===== config.mk =====
export PLATFORM = ihp-sg13g2
export DESIGN_NAME = dmem_arbiter_flat
export DESIGN_NICKNAME = d
export VERILOG_FILES = /design/src/rtl/dmem_arbiter_if.sv /design/src/rtl/dmem_arbiter.sv /design/src/flat_wrapper.sv
export SDC_FILE = /design/constraint.sdc
export NUM_CORES = 1
export LEC_CHECK = 0
export BUFFER_PORTS_ARGS = -buffer_cell sg13g2_buf_2
export CAP_MARGIN = 20
export CORE_ASPECT_RATIO = 1.5
export CORE_MARGIN = 24
export CORE_UTILIZATION = 44
export DETAILED_ROUTE_END_ITERATION = 16
export PLACE_DENSITY = 0.8
export SYNTH_ARGS = -nofsm -noshare
export SYNTH_HDL_FRONTEND = slang
export SYNTH_SLANG_ARGS = --single-unit

===== constraint.sdc =====
create_clock -name clk -period 1.4 [get_ports clk]
set_clock_uncertainty 0.05 [all_clocks]
set_input_delay 0.07 -clock clk [delete_from_list [all_inputs] [get_ports clk]]
set_output_delay 0.07 -clock clk [all_outputs]
set_load 0.01 [all_outputs]

===== src/rtl/dmem_arbiter_if.sv =====
// Data-memory arbiter bus: two requester ports
// plus the shared memory side and the grant view.
interface dmem_arbiter_if;
  logic        a_req;
  logic        a_we;
  logic        a_lock;
  logic [31:0] a_addr;
  logic [31:0] a_wdata;
  logic        a_ack;
  logic [31:0] a_rdata;
  logic        b_req;
  logic        b_we;
  logic        b_lock;
  logic [31:0] b_addr;
  logic [31:0] b_wdata;
  logic        b_ack;
  logic [31:0] b_rdata;
  logic        mem_we;
  logic [31:0] mem_addr;
  logic [31:0] mem_din;
  logic [31:0] mem_dout;
  logic [1:0]  grant;

  modport slave (
    input  a_req, a_we, a_lock, a_addr, a_wdata,
    input  b_req, b_we, b_lock, b_addr, b_wdata,
    input  mem_dout,
    output a_ack, a_rdata, b_ack, b_rdata,
    output mem_we, mem_addr, mem_din, grant
  );

  modport master (
    output a_req, a_we, a_lock, a_addr, a_wdata,
    output b_req, b_we, b_lock, b_addr, b_wdata,
    output mem_dout,
    input  a_ack, a_rdata, b_ack, b_rdata,
    input  mem_we, mem_addr, mem_din, grant
  );
endinterface


===== src/rtl/dmem_arbiter.sv =====
// Two-port data-memory arbiter: round-robin with
// bounded lock retention, one-cycle access slots.
module dmem_arbiter #(
  parameter int LOCK_MAX = 4
) (
  input logic           clk,
  input logic           rst,
  dmem_arbiter_if.slave bus
);

  localparam int CW = $clog2(LOCK_MAX + 1);
  localparam logic [CW-1:0] LMAX = CW'(LOCK_MAX);

  typedef enum logic [1:0] {
    IDLE,
    ACC_A,
    ACC_B
  } state_t;

  state_t        state;
  state_t        state_nx;
  logic          last_b;
  logic [CW-1:0] cnt;
  logic          a_elig;
  logic          b_elig;
  logic          lock_on;
  logic          hold;
  logic          win_a;

  // Arbitration, next state and memory-side outputs.
  // A pending lock keeps the owner's slot free through
  // its own ack cycle so it can win the next round.
  always_comb begin
    a_elig       = bus.a_req & ~bus.a_ack;
    b_elig       = bus.b_req & ~bus.b_ack;
    lock_on      = (cnt != '0);
    hold         = lock_on & (last_b ?
                   (bus.b_ack & a_elig) :
                   (bus.a_ack & b_elig));
    win_a        = lock_on ? ~last_b : last_b;
    state_nx     = state;
    bus.mem_we   = 1'b0;
    bus.mem_addr = '0;
    bus.mem_din  = '0;
    bus.grant    = 2'b00;
    unique case (state)
      IDLE: begin
        if (hold)
          state_nx = IDLE;
        else if (a_elig & (~b_elig | win_a))
          state_nx = ACC_A;
        else if (b_elig)
          state_nx = ACC_B;
      end
      ACC_A: begin
        state_nx     = IDLE;
        bus.mem_we   = bus.a_we & rst;
        bus.mem_addr = bus.a_addr;
        bus.mem_din  = bus.a_wdata;
        bus.grant    = 2'b01;
      end
      ACC_B: begin
        state_nx     = IDLE;
        bus.mem_we   = bus.b_we & rst;
        bus.mem_addr = bus.b_addr;
        bus.mem_din  = bus.b_wdata;
        bus.grant    = 2'b10;
      end
      default: state_nx = IDLE;
    endcase
  end

  // State register.
  always_ff @(posedge clk) begin
    if (!rst)
      state <= IDLE;
    else
      state <= state_nx;
  end

  // Completion pulses and registered read data.
  always_ff @(posedge clk) begin
    if (!rst) begin
      bus.a_ack   <= 1'b0;
      bus.b_ack   <= 1'b0;
      bus.a_rdata <= '0;
      bus.b_rdata <= '0;
    end else begin
      bus.a_ack <= (state == ACC_A);
      bus.b_ack <= (state == ACC_B);
      if (state == ACC_A && !bus.a_we)
        bus.a_rdata <= bus.mem_dout;
      if (state == ACC_B && !bus.b_we)
        bus.b_rdata <= bus.mem_dout;
    end
  end

  // Round-robin pointer and lock run counter;
  // a nonzero count means the last grantee holds the lock.
  always_ff @(posedge clk) begin
    if (!rst) begin
      last_b <= 1'b1;
      cnt    <= '0;
    end else if (state == ACC_A) begin
      last_b <= 1'b0;
      if (!bus.a_lock)
        cnt <= '0;
      else if (last_b)
        cnt <= CW'(1);
      else if (cnt < LMAX)
        cnt <= cnt + CW'(1);
      else
        cnt <= '0;
    end else if (state == ACC_B) begin
      last_b <= 1'b1;
      if (!bus.b_lock)
        cnt <= '0;
      else if (!last_b)
        cnt <= CW'(1);
      else if (cnt < LMAX)
        cnt <= cnt + CW'(1);
      else
        cnt <= '0;
    end
  end

endmodule


===== src/flat_wrapper.sv =====
// flat-port wrapper written by rule: the top's interface ports become plain ports
module dmem_arbiter_flat 
#(
  parameter int LOCK_MAX = 4
)
  (clk, rst, bus_a_req, bus_a_we, bus_a_lock, bus_a_addr, bus_a_wdata, bus_b_req, bus_b_we, bus_b_lock, bus_b_addr, bus_b_wdata, bus_mem_dout, bus_a_ack, bus_a_rdata, bus_b_ack, bus_b_rdata, bus_mem_we, bus_mem_addr, bus_mem_din, bus_grant);
  dmem_arbiter_if bus_i ();
  input logic clk;
  input logic rst;
  input wire logic [$bits(bus_i.a_req)-1:0] bus_a_req;
  input wire logic [$bits(bus_i.a_we)-1:0] bus_a_we;
  input wire logic [$bits(bus_i.a_lock)-1:0] bus_a_lock;
  input wire logic [$bits(bus_i.a_addr)-1:0] bus_a_addr;
  input wire logic [$bits(bus_i.a_wdata)-1:0] bus_a_wdata;
  input wire logic [$bits(bus_i.b_req)-1:0] bus_b_req;
  input wire logic [$bits(bus_i.b_we)-1:0] bus_b_we;
  input wire logic [$bits(bus_i.b_lock)-1:0] bus_b_lock;
  input wire logic [$bits(bus_i.b_addr)-1:0] bus_b_addr;
  input wire logic [$bits(bus_i.b_wdata)-1:0] bus_b_wdata;
  input wire logic [$bits(bus_i.mem_dout)-1:0] bus_mem_dout;
  output wire logic [$bits(bus_i.a_ack)-1:0] bus_a_ack;
  output wire logic [$bits(bus_i.a_rdata)-1:0] bus_a_rdata;
  output wire logic [$bits(bus_i.b_ack)-1:0] bus_b_ack;
  output wire logic [$bits(bus_i.b_rdata)-1:0] bus_b_rdata;
  output wire logic [$bits(bus_i.mem_we)-1:0] bus_mem_we;
  output wire logic [$bits(bus_i.mem_addr)-1:0] bus_mem_addr;
  output wire logic [$bits(bus_i.mem_din)-1:0] bus_mem_din;
  output wire logic [$bits(bus_i.grant)-1:0] bus_grant;
  assign bus_i.a_req = bus_a_req;
  assign bus_i.a_we = bus_a_we;
  assign bus_i.a_lock = bus_a_lock;
  assign bus_i.a_addr = bus_a_addr;
  assign bus_i.a_wdata = bus_a_wdata;
  assign bus_i.b_req = bus_b_req;
  assign bus_i.b_we = bus_b_we;
  assign bus_i.b_lock = bus_b_lock;
  assign bus_i.b_addr = bus_b_addr;
  assign bus_i.b_wdata = bus_b_wdata;
  assign bus_i.mem_dout = bus_mem_dout;
  assign bus_a_ack = bus_i.a_ack;
  assign bus_a_rdata = bus_i.a_rdata;
  assign bus_b_ack = bus_i.b_ack;
  assign bus_b_rdata = bus_i.b_rdata;
  assign bus_mem_we = bus_i.mem_we;
  assign bus_mem_addr = bus_i.mem_addr;
  assign bus_mem_din = bus_i.mem_din;
  assign bus_grant = bus_i.grant;
  dmem_arbiter #(.LOCK_MAX(LOCK_MAX)) u_core (.clk(clk), .rst(rst), .bus(bus_i));
endmodule

===== ihp-sg13g2_excerpts/config.mk =====
# Some lines of ihp-sg13g2/config.mk
# The design's config.mk overrides what is set with ?=.
export DONT_USE_CELLS += \
sg13g2_lgcp_1 \
sg13g2_sighold \
sg13g2_slgcp_1 \
sg13g2_dfrbp_2
export IO_PLACER_V ?= Metal2
export IO_PLACER_H ?= Metal3
export CORE_MARGIN ?= 17.5
export PLACE_DENSITY ?= 0.65
export MIN_ROUTING_LAYER    ?= Metal2
export MAX_ROUTING_LAYER    ?= Metal5

===== ihp-sg13g2_excerpts/tech.lef =====
# Some lines of ihp-sg13g2/lef/sg13g2_tech.lef
LAYER Metal2
  TYPE ROUTING ;
  DIRECTION VERTICAL ;
  PITCH 0.48 ;
  WIDTH 0.20 ;
END Metal2
LAYER Metal3
  TYPE ROUTING ;
  DIRECTION HORIZONTAL ;
  PITCH 0.42 ;
  WIDTH 0.20 ;
END Metal3
LAYER Metal4
  TYPE ROUTING ;
  DIRECTION VERTICAL ;
  PITCH 0.48 ;
  WIDTH 0.20 ;
END Metal4
LAYER Metal5
  TYPE ROUTING ;
  DIRECTION HORIZONTAL ;
  PITCH 0.42 ;
  WIDTH 0.20 ;
END Metal5
# Some lines of ihp-sg13g2/lef/sg13g2_stdcell.lef
SITE CoreSite
  CLASS CORE ;
  SIZE 0.48 BY 3.78 ;
END CoreSite

===== ihp-sg13g2_excerpts/setRC.tcl =====
# Some lines of ihp-sg13g2/setRC.tcl
# Resistance in kohm and capacitance in pF, per um of wire. Final timing uses extracted values instead.
set_layer_rc -layer Metal2 -resistance 2.53519E-03 -capacitance 1.69121E-04
set_layer_rc -layer Metal3 -resistance 1.54329E-03 -capacitance 1.82832E-04
set_layer_rc -layer Metal4 -resistance 6.31424E-04 -capacitance 1.66454E-04
set_layer_rc -layer Metal5 -resistance 6.84051E-04 -capacitance 8.57431E-05
set_wire_rc -signal -resistance 2.07259E-03 -capacitance 1.73072E-04
set_wire_rc -clock -resistance 2.48603E-03 -capacitance 1.44812E-04

===== ihp-sg13g2_excerpts/cells.lib =====
/* An excerpt, not the whole library; the values are those that the flow read. Cells: for some kinds
   of gate, the type with the most instances after synthesis of the first run. Some cells of the
   worst setup path after synthesis of the first run are included. Some of that path's arcs have
   their delay table, in full. Further tables are examples, with their first few index points only.
   Everything else is left out. */
/* ihp-sg13g2/lib/sg13g2_stdcell_typ_1p20V_25C.lib */
library (sg13g2_stdcell_typ_1p20V_25C) {
  delay_model : table_lookup;
  capacitive_load_unit (1,pf);
  leakage_power_unit : "1pW";
  time_unit : "1ns";
  voltage_unit : "1V";
  input_threshold_pct_fall : 50;
  input_threshold_pct_rise : 50;
  nom_temperature : 25;
  nom_voltage : 1.2;
  output_threshold_pct_fall : 50;
  output_threshold_pct_rise : 50;
  slew_lower_threshold_pct_fall : 20;
  slew_lower_threshold_pct_rise : 20;
  slew_upper_threshold_pct_fall : 80;
  slew_upper_threshold_pct_rise : 80;
  operating_conditions (sg13g2_stdcell_typ_1p20V_25C) {
    process : 1;
    temperature : 25;
    voltage : 1.2;
  }
  lu_table_template (TIMING_DELAY_7x7ds1) {
    variable_1 : input_net_transition;
    variable_2 : total_output_net_capacitance;
  }
  power_lut_template (passive_POWER_7x1ds1) {
    variable_1 : input_transition_time;
  }
  cell (sg13g2_a22oi_1) {
    area : 10.8486;
    cell_leakage_power : 138.865;
    pin (Y) {
      direction : "output";
      function : "!((A1*A2)+(B1*B2))";
      max_capacitance : 0.3;
    }
    pin (A1) {
      direction : "input";
      capacitance : 0.00310361;
      rise_capacitance : 0.00308057;
      fall_capacitance : 0.00312665;
    }
    pin (A2) {
      direction : "input";
      capacitance : 0.00309569;
      rise_capacitance : 0.00314706;
      fall_capacitance : 0.00304433;
    }
    pin (B1) {
      direction : "input";
      capacitance : 0.00303787;
      rise_capacitance : 0.00317505;
      fall_capacitance : 0.0029007;
    }
    pin (B2) {
      direction : "input";
      capacitance : 0.00301539;
      rise_capacitance : 0.00307879;
      fall_capacitance : 0.002952;
    }
  }
  cell (sg13g2_and2_1) {
    area : 9.072;
    cell_leakage_power : 137.61;
    pin (X) {
      direction : "output";
      function : "(A*B)";
      max_capacitance : 0.3;
    }
    pin (A) {
      direction : "input";
      capacitance : 0.00254256;
      rise_capacitance : 0.00254437;
      fall_capacitance : 0.00254074;
    }
    pin (B) {
      direction : "input";
      capacitance : 0.00253612;
      rise_capacitance : 0.0025895;
      fall_capacitance : 0.00248274;
    }
  }
  cell (sg13g2_buf_8) {
    area : 23.5872;
    pin (X) {
      direction : "output";
      function : "A";
      max_capacitance : 2.4;
      timing () {
        related_pin : "A";
        timing_sense : positive_unate;
        timing_type : combinational;
        cell_rise (TIMING_DELAY_7x7ds1) {
          index_1 ("0.0186, 0.0966, 0.174, 0.3294, 0.6408, 1.263, 2.5074");
          index_2 ("0.001, 0.1872, 0.312, 0.5184, 0.864, 1.44, 2.4");
          values ( \
            "0.0558704, 0.128711, 0.172578, 0.244419, 0.365035, 0.565099, 0.898737", \
            "0.0936785, 0.167695, 0.211413, 0.283443, 0.403843, 0.604508, 0.938082", \
            "0.118276, 0.194256, 0.23788, 0.309986, 0.430223, 0.630608, 0.964049", \
            "0.153844, 0.234287, 0.277558, 0.348997, 0.468887, 0.668695, 1.00243", \
            "0.202884, 0.292883, 0.335451, 0.406911, 0.526009, 0.725633, 1.05896", \
            "0.269509, 0.377137, 0.419155, 0.489546, 0.608051, 0.806617, 1.13888", \
            "0.359444, 0.487487, 0.536873, 0.606497, 0.725066, 0.923544, 1.25452" \
          );
        }
      }
    }
    pin (A) {
      direction : "input";
      capacitance : 0.00856578;
      rise_capacitance : 0.00870885;
      fall_capacitance : 0.00842272;
    }
  }
  cell (sg13g2_dfrbpq_1) {
    area : 48.9888;
    cell_leakage_power : 510.516;
    pin (Q) {
      direction : "output";
      function : "IQ";
      max_capacitance : 0.3;
    }
    pin (CLK) {
      direction : "input";
      capacitance : 0.00276968;
      rise_capacitance : 0.00296935;
      fall_capacitance : 0.00253673;
      internal_power () {
        rise_power (passive_POWER_7x1ds1) {
          index_1 ("0.0186, 0.0966");
          values ( \
            "0.0110468, 0.0106605" \
          );
        }
      }
    }
    pin (D) {
      direction : "input";
      capacitance : 0.00141962;
      rise_capacitance : 0.00140953;
      fall_capacitance : 0.00142972;
    }
    pin (RESET_B) {
      direction : "input";
      capacitance : 0.00508666;
      rise_capacitance : 0.00509659;
      fall_capacitance : 0.00507838;
    }
    ff (IQ,IQN) {
      clear : "RESET_B'";
      clocked_on : "CLK";
      next_state : "D";
    }
  }
  cell (sg13g2_inv_1) {
    area : 5.4432;
    cell_leakage_power : 63.0032;
    pin (Y) {
      direction : "output";
      function : "!(A)";
      max_capacitance : 0.3;
    }
    pin (A) {
      direction : "input";
      capacitance : 0.00286745;
      rise_capacitance : 0.0029192;
      fall_capacitance : 0.00281571;
    }
  }
  cell (sg13g2_mux2_1) {
    area : 18.144;
    cell_leakage_power : 246.339;
    pin (X) {
      direction : "output";
      function : "(!S*A0)+(S*A1)";
      max_capacitance : 0.3;
    }
    pin (A0) {
      direction : "input";
      capacitance : 0.00278055;
      rise_capacitance : 0.00282301;
      fall_capacitance : 0.00273808;
    }
    pin (A1) {
      direction : "input";
      capacitance : 0.00288461;
      rise_capacitance : 0.0029269;
      fall_capacitance : 0.00284232;
    }
    pin (S) {
      direction : "input";
      capacitance : 0.00505031;
      rise_capacitance : 0.00509659;
      fall_capacitance : 0.00500403;
    }
  }
  cell (sg13g2_nand2b_2) {
    area : 14.5152;
    pin (Y) {
      direction : "output";
      function : "!(!A_N*B)";
      max_capacitance : 0.6;
      timing () {
        related_pin : "A_N";
        timing_sense : positive_unate;
        timing_type : combinational;
        cell_fall (TIMING_DELAY_7x7ds1) {
          index_1 ("0.0186, 0.0966, 0.174, 0.3294, 0.6408, 1.263, 2.5074");
          index_2 ("0.001, 0.0468, 0.078, 0.1296, 0.216, 0.36, 0.6");
          values ( \
            "0.0842136, 0.188233, 0.254974, 0.364938, 0.548765, 0.855287, 1.36588", \
            "0.122387, 0.226631, 0.293458, 0.40356, 0.587554, 0.894106, 1.40512", \
            "0.148539, 0.254066, 0.320917, 0.431082, 0.615266, 0.92166, 1.43262", \
            "0.18721, 0.295218, 0.362141, 0.472347, 0.656424, 0.963047, 1.47398", \
            "0.240283, 0.354225, 0.421262, 0.53126, 0.715459, 1.02227, 1.53309", \
            "0.305728, 0.43165, 0.497936, 0.608675, 0.79228, 1.09934, 1.60973", \
            "0.386684, 0.53154, 0.601177, 0.71073, 0.894434, 1.20021, 1.71059" \
          );
        }
      }
    }
    pin (A_N) {
      direction : "input";
      capacitance : 0.00219968;
      rise_capacitance : 0.00223209;
      fall_capacitance : 0.00216728;
    }
    pin (B) {
      direction : "input";
      capacitance : 0.00561566;
      rise_capacitance : 0.00570838;
      fall_capacitance : 0.00552294;
    }
  }
}

The excerpt's cells in the synthesized netlist of the first run

Instances and area:

| cell type                     | number | area (µm²) |
|---|---|---|
| dfrbpq_1                      | 72     | 3,527.2 |
| and2_1                        | 71     | 644.1 |
| a22oi_1                       | 68     | 737.7 |
| inv_1                         | 66     | 359.3 |
| mux2_1                        | 62     | 1,124.9 |
| buf_8                         | 7      | 165.1 |
| nand2b_2                      | 2      | 29.0 |
| types not in the excerpt (19) | 64     | 626.0 |
| all cells                     | 412    | 7,213.3 |

Slew, load and delay along the worst setup path after synthesis of the first run

Ideal clock, no wire load.

Path type: register -> register
Launch clock arrival: 0.0000 ns

Arcs:

| cell type | pins   | transitions | input transition (ns) | fanout | output load (pF) | cell delay (ns) |
|---|---|---|---|---|---|---|
| dfrbpq_1  | CLK->Q | rise->fall  | 0.0000                | 1      | 0.0168           | 0.1839 |
| buf_16    | A->X   | fall->fall  | 0.0597                | 9      | 0.0276           | 0.0874 |
| nand2b_2  | A_N->Y | fall->fall  | 0.0225                | 4      | 0.0168           | 0.1219 |
| nor2_2    | B->Y   | fall->rise  | 0.0642                | 5      | 0.0363           | 0.1574 |
| buf_8     | A->X   | rise->rise  | 0.1674                | 10     | 0.0510           | 0.1365 |
| mux2_1    | S->X   | rise->fall  | 0.0446                | 1      | 0.0025           | 0.1541 |
| and2_1    | B->X   | fall->fall  | 0.0343                | 1      | 0.0014           | 0.0698 |

Arrival time: 0.9110 ns
Required time: 1.2329 ns
Setup slack: 0.3219 ns

==> results of run 1 <==
## power by group through the flow
stage                     Combinational [W]  Clock, W  Sequential, W
after global placement             0.000759         0        0.00292
after CTS                          0.000846   0.00246        0.00290
after detailed placement           0.000785         0        0.00292
final                              0.000882   0.00243        0.00290
after global routing               0.000947   0.00255        0.00290
after floorplan                    0.000383         0        0.00292
## logic make-up after synthesis
family	count (synthesis)	share of synthesized area
AND/OR/NAND/NOR	95	0.121
flip-flops	72	0.489
AO/OA/AOI/OAI	78	0.115
other	1	0.00101
multiplexers	64	0.161
XOR/XNOR	2	0.00402
buffers and inverters	100	0.108
## state kept, by name (all words and copies together), names as in the netlist
name                cells
u_core.bus.a_rdata     32
u_core.bus.b_rdata     32
u_core.cnt              3
u_core.state            2
u_core.bus.a_ack        1
u_core.bus.b_ack        1
u_core.last_b           1
## critical path, stage by stage, from the launching register on
cell	delay, ns
dfrbpq_2	0.20
nand2b_2	0.14
inv_2	0.07
buf_2	0.12
buf_2	0.14
a22oi_1	0.12
inv_1	0.05
buf_2	0.09
## cell usage in the layout (no fill, tap or decap)
cell / instances
inv_2: 1
nor2_2: 2
nor2b_1: 7
mux2_2: 2
buf_4: 5
buf_1: 30
dfrbpq_2: 1
nor2_1: 3
inv_4: 1
buf_16: 16
nor4_1: 1
dlygate4sd3_1: 35
nand2b_1: 3
buf_2: 316
nand2b_2: 2
nor3_1: 2
a22oi_1: 68
o21ai_1: 7
xnor2_1: 1
and2_1: 71
nand3b_1: 1
inv_1: 74
buf_8: 4
mux2_1: 62
dfrbpq_1: 71
xor2_1: 1
a21oi_1: 3
tiehi: 72
nand3_1: 3
## metal layers
metal,part of all wire,wire [µm]
Metal5,0.00015,4
Metal4,0.046,1230
Metal3,0.42,11100
Metal2,0.54,14400
## how the worst max path moves through the flow
stage / from / to / slack [ns]
2_1_floorplan: u_core.state[1] / u_core.bus.a_rdata[0] / 0.32
3_3_place_gp: u_core.state[0] / bus_mem_addr[26] / 0.27
3_5_place_dp: u_core.state[0] / bus_mem_addr[23] / 0.19
4_1_cts: u_core.state[0] / bus_mem_addr[23] / 0.003
5_1_grt: u_core.state[0] / bus_mem_addr[17] / -0.02
6_report: u_core.state[0] / bus_mem_addr[17] / 0.06
## through the flow
step	hold slack [ns]	cells	power (W)
2_1_floorplan	0.176	483	0.00330
3_3_place_gp	0.247	803	0.00368
3_5_place_dp	0.253	803	0.00371
4_1_cts	0.000416	857	0.00620
5_1_grt	0.0488	865	0.00640
6_report	0.0338	865	0.00621
## layout make-up
class | instances | area (µm²) | share of cell area
Clock buffer | 17 | 749 | 0.0629
Inverter | 68 | 377 | 0.0317
Timing Repair Buffer | 389 | 3800 | 0.319
Sequential cell | 72 | 3530 | 0.296
Clock inverter | 8 | 43.5 | 0.00365
Tie cell | 72 | 523 | 0.0438
Multi-Input combinational cell | 239 | 2900 | 0.243
## timing repair
action                     in CTS  in global routing
cloned                          0                  0
setup buffers                   0                  2
hold endpoints to repair       46                  9
hold buffers                   29                  6
setup endpoints to repair      57                 58
resized for setup              13                 11
==> impl_metrics.py, run 1 <==
metrics = {
    "run_status": {
        "status": "finished with violations",
        "violations": "fanout limit",
    },
    "grt": {
        "grt-ovfl-total": 0,
        "antenna_found_initial": 0,
        "grt_usage": 0.111,
        "top_usage_layer": "Metal2",
        "grt_max_degree": 17,
        "metal2_usage": 0.291,
        "metal4_usage": 0.00843,
        "grt_pass1_vias": 4622,
        "grt_first_pass_wirelength_um": 37200,
        "use_metal3": 0.162,
    },
    "timing": {
        "finalSetupViolCount": 0,
        "tns_ns": 0,
        "max_slew.worst_pin.slew_ns": 0.255,
        "fin_ws_ns": 0.0554,
        "finalMaxSlewViolations": 0,
        "slew_headroom": 0.898,
        "drv_fanout": 1,
        "max_freq_mhz": 744,
        "fin_crit_sh": 0.960,
        "min_period_ns": 1.34,
        "hold_violations": 0,
    },
    "pwr": {
        "power.density_nw_per_um2": 521,
        "p_int_w": 0.00506,
        "p_seq_frac": 0.467,
        "p_leak_nw": 352,
        "power_frac_clock": 0.391,
        "ir_worst_vdd_v": 0.00584,
        "combPwrFrac": 0.142,
        "power.share.switching": 0.184,
        "netSwitchingPower_w": 0.00114,
    },
    "floorplan": {
        "die_y_um": 205,
        "initial_utilization": 0.458,
        "core_um2": 15700,
        "rows": 40,
        "n_tap_cell": 0,
        "io_pins": 301,
        "die_w_um": 153,
        "dieArea_um2": 31300,
    },
    "critical_path": {
        "worstSetupEndpointType": "primary output",
        "arrival_ns": 1.22,
        "worstReg2RegEnd": "u_core.bus.b_rdata[5]",
        "startpoint_type": "register",
        "reg2reg_depth": 8,
        "cp.required_ns": 1.28,
        "r2r_slack_ns": 0.06,
        "reg2reg_from": "u_core.state[0]",
        "crit_type": "register to primary output",
        "cp_max_fo": 8,
    },
    "placement": {
        "dp_hpwl_um": 22300,
        "post_dp_cell_area_um2": 10500,
        "pre_cts_ws_ns": 0.195,
        "portBuffers": 300,
        "gp_congestion": 0.677,
    },
    "finish": {
        "antenna_cells": 0,
        "finish.utilization": 0.757,
        "drive_gt1_frac": 0.405,
        "area_delta_synth_final_pct": 65.2,
        "fin_area_um2": 11900,
        "fillCellCount": 652,
        "nets": 1027,
    },
    "drt": {
        "drcViolationCount": 0,
        "wl_per_cell_um": 30.9,
        "routed_wl_um": 26700,
        "viasPerCell": 5.17,
        "drtIter0Drc": 265,
        "final_antenna_net_count": 0,
        "drt_first_pass_iters": 5,
        "vias": 4471,
    },
    "clock_tree": {
        "cts_tree": "done",
        "cts_root_buf": "buf_8",
        "cts_buffer_depth": 2,
        "clock_sinks": 72,
        "h-tree-depth": 4,
        "worstSkewPairLatency_ns": 0.29,
        "cts_made_buffers": 17,
        "clk_pin_slew_worst_paths_ns": 0.03,
    },
    "yosys": {
        "synth_area_um2": 7220,
        "synth_top_area_cell": "dfrbpq_1",
        "synth_top_area_share": 0.489,
        "yosysMostFrequentCell": "dfrbpq_1",
        "synth_cell_types": 26,
        "synth.yosys.warnings": 1,
        "seq_area_frac_synth": 0.489,
        "synth_ff_type": "dfrbpq_1",
        "syn_inst": 412,
        "synth_common_cells": "dfrbpq_1 (72), and2_1 (71), a22oi_1 (68)",
        "ys_ff_latch": 72,
        "avgSynthCellArea_um2": 17.5,
        "synthTopCellsByArea": "dfrbpq_1 (49%), mux2_1 (16%), a22oi_1 (10%)",
    },
    "hold_path": {
        "hold_start": "bus_a_req",
        "min_path_type": "primary input to register",
        "holdPathEnd": "u_core.state[0]",
        "hold_depth": 4,
    },
    "flow_run": {
        "cap_violations": 0,
    },
}
Note: power is estimated with default switching activity, not from simulation.
==> run 2: changes to the inputs <==
Settings changed: CORE_ASPECT_RATIO 1.5 to 0.6.
==> run 2 against run 1 <==
Against the previous run:
- the run still ends with fanout limit unresolved
- clock-buffer cell count did not move
- sequential power barely moved
- non-clock buffer count fell by 10
- largest power group unchanged
- critical path depth did not move
- fmax grew 2.2%
- critical path type unchanged
==> impl_metrics.py, run 2 (synthesis gave the netlist of run 1 again) <==
metrics = {
    "clock_tree": {
        "clk_pin_slew_worst_paths_ns": 0.03,
        "worstSkewPairLatency_ns": 0.29,
        "h-tree-depth": 4,
        "clock_sinks": 72,
        "cts_made_buffers": 17,
        "cts_buffer_depth": 2,
        "cts_tree": "done",
        "cts_root_buf": "buf_8",
    },
    "finish": {
        "antenna_cells": 0,
        "area_delta_synth_final_pct": 63.9,
        "final_common_cell": "buf_2",
        "drive_gt1_frac": 0.412,
        "top_regs": "u_core.bus.a_rdata: 32 flops, u_core.bus.b_rdata: 32 flops, u_core.cnt: 3 flops",
        "nets": 1017,
        "layout_common_cells": "buf_2 (314), inv_1 (74), tiehi (72), and2_1 (71), dfrbpq_1 (71)",
        "final_cells": 855,
        "fin_area_um2": 11800,
    },
    "placement": {
        "dp_hpwl_um": 23000,
        "gp_congestion": 0.579,
        "post_dp_cell_area_um2": 10500,
        "portBuffers": 300,
        "dp.cells": 798,
    },
    "drt": {
        "final_antenna_net_count": 0,
        "vias": 4491,
        "drt_first_pass_iters": 4,
        "viasPerCell": 5.25,
        "routed_wl_um": 27400,
        "wl_per_cell_um": 32.0,
        "drcViolationCount": 0,
        "drtIter0Drc": 250,
    },
    "critical_path": {
        "worstSetupEndpointType": "primary output",
        "arrival_ns": 1.20,
        "cp_max_fo": 8,
        "reg2reg_depth": 5,
        "cp.required_ns": 1.28,
        "crit_type": "register to primary output",
        "startpoint_type": "register",
    },
    "hold_path": {
        "min_path_type": "primary input to register",
        "hold_depth": 3,
    },
    "pwr": {
        "ir_worst_vdd_v": 0.0171,
        "power.density_nw_per_um2": 526,
        "p_leak_nw": 341,
    },
    "floorplan": {
        "rows": 25,
        "io_pins": 301,
        "n_tap_cell": 0,
        "dieArea_um2": 31400,
        "die_w_um": 213,
        "initial_utilization": 0.462,
        "core_um2": 15600,
        "die_y_um": 147,
    },
    "run_status": {
        "status": "finished with violations",
        "violations": "fanout limit",
    },
    "grt": {
        "grt_max_degree": 17,
        "grt_pass1_vias": 4739,
        "grt-ovfl-total": 0,
        "antenna_found_initial": 0,
        "grt_first_pass_wirelength_um": 38900,
        "grt_usage": 0.115,
    },
    "timing": {
        "slew_headroom": 0.898,
        "finalSetupViolCount": 0,
        "hold_violations": 0,
        "max_freq_mhz": 760,
        "drv_fanout": 1,
        "fin_crit_sh": 0.940,
        "max_slew.worst_pin.slew_ns": 0.255,
        "min_period_ns": 1.32,
        "finalMaxSlewViolations": 0,
    },
    "flow_run": {
        "cap_violations": 0,
    },
}
-- run 2: area by class of cell --
class | count | area, µm²
Clock buffer | 17 | 749
Clock inverter | 8 | 43.5
Fill cell | 682 | 3770
Inverter | 68 | 377
Multi-Input combinational cell | 239 | 2900
Sequential cell | 72 | 3530
Tie cell | 72 | 523
Timing Repair Buffer | 379 | 3710
-- run 2: critical path: stages (launching register included) --
cell	delay (ns)
dfrbpq_2	0.21
nand2b_2	0.15
inv_4	0.07
buf_4	0.12
buf_1	0.12
a22oi_1	0.10
inv_1	0.04
buf_2	0.09
-- run 2: routing by layer --
metal | vias up | share of wire | wire [µm] | GRT usage
Metal1 | 2238 | - | - | -
Metal5 | - | 0.0027 | 74 | 0.00122
Metal2 | 2114 | 0.57 | 15600 | 0.307
Metal3 | 137 | 0.39 | 10700 | 0.165
Metal4 | 2 | 0.037 | 1010 | 0.00326
-- run 2: through the flow --
stage                     TNS (ns)  hold WS [ns]   util  setup slack (ns)  power (W)
final                            0       0.00793  0.758            0.0844    0.00622
after global routing      -0.00856       0.00230  0.758          -0.00856    0.00642
after CTS                  -0.0137       0.00103  0.753          -0.00918    0.00622
after detailed placement         0         0.210  0.670             0.132    0.00371
after global placement           0         0.210  0.670             0.207    0.00368
after floorplan                  0         0.176      -             0.322    0.00330
-- run 2: repair_timing --
item,in CTS,in global routing
endpoints found under the hold margin,42,1
setup endpoints to repair,50,54
pin swaps,0,1
hold buffers,29,1
gates resized for setup,15,12
setup buffers,0,2
-- run 2: final timing paths --
check,from,slack [ns],end
worst max-delay path,u_core.state[0],0.08,bus_mem_addr[12]
worst min-delay path,bus_mem_dout[17],0.008,u_core.bus.b_rdata[17]
worst max register to register,u_core.state[1],0.15,u_core.bus.a_rdata[20]
worst min register to register,u_core.state[0],0.26,u_core.state[0]
-- run 2: where the power goes --
group / total, W / switching, W / internal [W]
registers: 0.00290 / 0.0000314 / 0.00287
clock network: 0.00245 / 0.000723 / 0.00172
logic: 0.000870 / 0.000408 / 0.000462
==> run 3: changes to the inputs <==
Settings changed: CORE_ASPECT_RATIO 0.6 to 0.5, CORE_MARGIN 24 to 17.
==> run 3 against run 2 <==
Against the previous run:
- the flow still finishes with violations (fanout limit)
- sequential power barely moved
- design area is 0.15% lower
- core utilization fell by 0.54 points
- hold slack improved by 0.00080 ns
- clock-buffer cell count unchanged
- die area down 15%
- via count is 4.2% lower
- routed wire length fell by 12%
- global-route usage rose by 0.21 points
- critical path depth down 1
- clock power about the same
- critical endpoint is now u_core.state[0]
- largest cell class unchanged
==> impl_metrics.py, run 3 (synthesis gave the netlist of run 1 again) <==
metrics = {
    "run_status": {
        "status": "finished with violations",
        "violations": "fanout limit",
    },
    "drt": {
        "drt_first_pass_iters": 5,
        "drt-metal2-wl_um": 12700,
        "final_antenna_net_count": 0,
        "wl_metal3_um": 10500,
        "drtIter0Drc": 279,
        "dr_wl_metal4_um": 738,
        "wl_per_cell_um": 28.0,
        "drcViolationCount": 0,
        "viasPerCell": 5.01,
        "vias": 4301,
        "routed_wl_um": 24000,
    },
    "flow_run": {
        "cap_violations": 0,
    },
    "clock_tree": {
        "cts_made_buffers": 17,
        "cts_buffer_depth": 2,
        "clock_sinks": 72,
        "cts_root_buf": "buf_8",
        "cts_tree": "done",
        "clk_pin_slew_worst_paths_ns": 0.03,
        "worstSkewPairLatency_ns": 0.29,
        "h-tree-depth": 4,
    },
    "critical_path": {
        "worstReg2RegEnd": "u_core.state[0]",
        "reg2reg_depth": 6,
        "r2r_slack_ns": 0.08,
        "cp.required_ns": 1.52,
        "startpoint_type": "register",
        "crit_type": "register to register",
        "reg2reg_from": "u_core.last_b",
        "arrival_ns": 1.44,
        "worstSetupEndpointType": "register",
        "cp_max_fo": 7,
    },
    "floorplan": {
        "dieArea_um2": 26800,
        "die_w_um": 215,
        "die_y_um": 125,
        "initial_utilization": 0.460,
        "rows": 23,
        "core_um2": 15700,
        "n_tap_cell": 0,
        "io_pins": 301,
    },
    "finish": {
        "top_regs": "u_core.bus.a_rdata: 32 flops, u_core.bus.b_rdata: 32 flops, u_core.cnt: 3 flops",
        "antenna_cells": 0,
        "drive_gt1_frac": 0.407,
        "area_delta_synth_final_pct": 63.7,
        "layout_common_cells": "buf_2 (315), inv_1 (74), tiehi (72), and2_1 (71), dfrbpq_1 (71)",
        "final_common_cell": "buf_2",
        "nets": 1021,
        "fillCellCount": 688,
    },
    "pwr": {
        "ir_worst_vdd_v": 0.0133,
        "design_power_total_w": 0.00618,
        "power.density_nw_per_um2": 523,
        "p_leak_nw": 345,
    },
    "timing": {
        "max_slew.worst_pin.slew_ns": 0.174,
        "max_freq_mhz": 760,
        "fin_ws_ns": 0.0834,
        "finalMaxSlewViolations": 0,
        "rsz0062_at_grt": "true",
        "finalSetupViolCount": 0,
        "tns_ns": 0,
        "drv_fanout": 1,
        "min_period_ns": 1.32,
        "hold_violations": 0,
        "slew_headroom": 0.930,
        "fin_crit_sh": 0.940,
    },
    "placement": {
        "gp_congestion": 0.780,
        "dp_hpwl_um": 19800,
        "pre_cts_ws_ns": 0.209,
        "portBuffers": 300,
    },
    "grt": {
        "grt_usage": 0.117,
        "metal4_usage": 0,
        "grt-ovfl-total": 0,
        "antenna_found_initial": 0,
        "grt_pass1_vias": 4394,
        "top_usage_layer": "Metal2",
        "use_metal3": 0.181,
        "metal2_usage": 0.299,
        "grt_max_degree": 17,
        "grt_first_pass_wirelength_um": 34600,
    },
    "hold_path": {
        "hold_depth": 3,
        "hold_start": "bus_mem_dout[9]",
        "holdPathEnd": "u_core.bus.b_rdata[9]",
        "min_path_type": "primary input to register",
    },
}
## run 3: metrics by stage
stage / utilization / cells / hold WS, ns / area, µm²
global placement: 0.667 / 803 / 0.236 / 10500
floorplan: - / 483 / 0.176 / 7730
detailed placement: 0.667 / 803 / 0.234 / 10500
finish: 0.753 / 859 / 0.00874 / 11800
global route: 0.753 / 859 / 0.00323 / 11800
CTS: 0.749 / 857 / 0.00136 / 11700
## run 3: final cells by class
type | count | area, µm² | share of cell area
Clock buffer | 17 | 749 | 0.0634
Multi-Input combinational cell | 239 | 2910 | 0.246
Tie cell | 72 | 523 | 0.0442
Sequential cell | 72 | 3530 | 0.299
Inverter | 68 | 377 | 0.0320
Timing Repair Buffer | 383 | 3680 | 0.312
Clock inverter | 8 | 43.5 | 0.00369
## run 3: worst max path at each step
stage	start	endpoint	slack [ns]	cells past startpoint
2_1_floorplan	u_core.state[1]	u_core.bus.a_rdata[0]	0.32	6
6_report	u_core.last_b	u_core.state[0]	0.08	6
5_1_grt	u_core.state[1]	bus_mem_addr[25]	-0.01	7
3_3_place_gp	u_core.state[0]	u_core.bus.b_rdata[15]	0.25	6
3_5_place_dp	u_core.state[0]	u_core.bus.b_rdata[14]	0.21	6
4_1_cts	u_core.state[0]	bus_mem_addr[25]	0.007	7
## run 3: what timing repair did
item                                    4_1_cts  5_1_grt
endpoints found under the setup margin       28       49
gates resized for setup                       8       12
hold buffers                                 29        0
endpoints found under the hold margin        42        0
setup buffers                                 0        2
## run 3: layer usage
metal / vias to the layer above / share of wire
Metal5: - / 0
Metal4: 0 / 0.031
Metal3: 126 / 0.44
Metal2: 1922 / 0.53
Metal1: 2253 / -
## run 3: worst max-delay path: stages (launching register included)
cell           delay, ns
dfrbpq_1            0.20
buf_1               0.18
nor2b_1             0.07
a22oi_1             0.12
nor2_1              0.06
nor4_1              0.13
dlygate4sd3_1       0.40
## run 3: where the power goes
part | switching [W] | internal, W | total (W)
registers | 0.0000286 | 0.00287 | 0.00290
logic | 0.000388 | 0.000460 | 0.000848
clock network | 0.000711 | 0.00172 | 0.00243
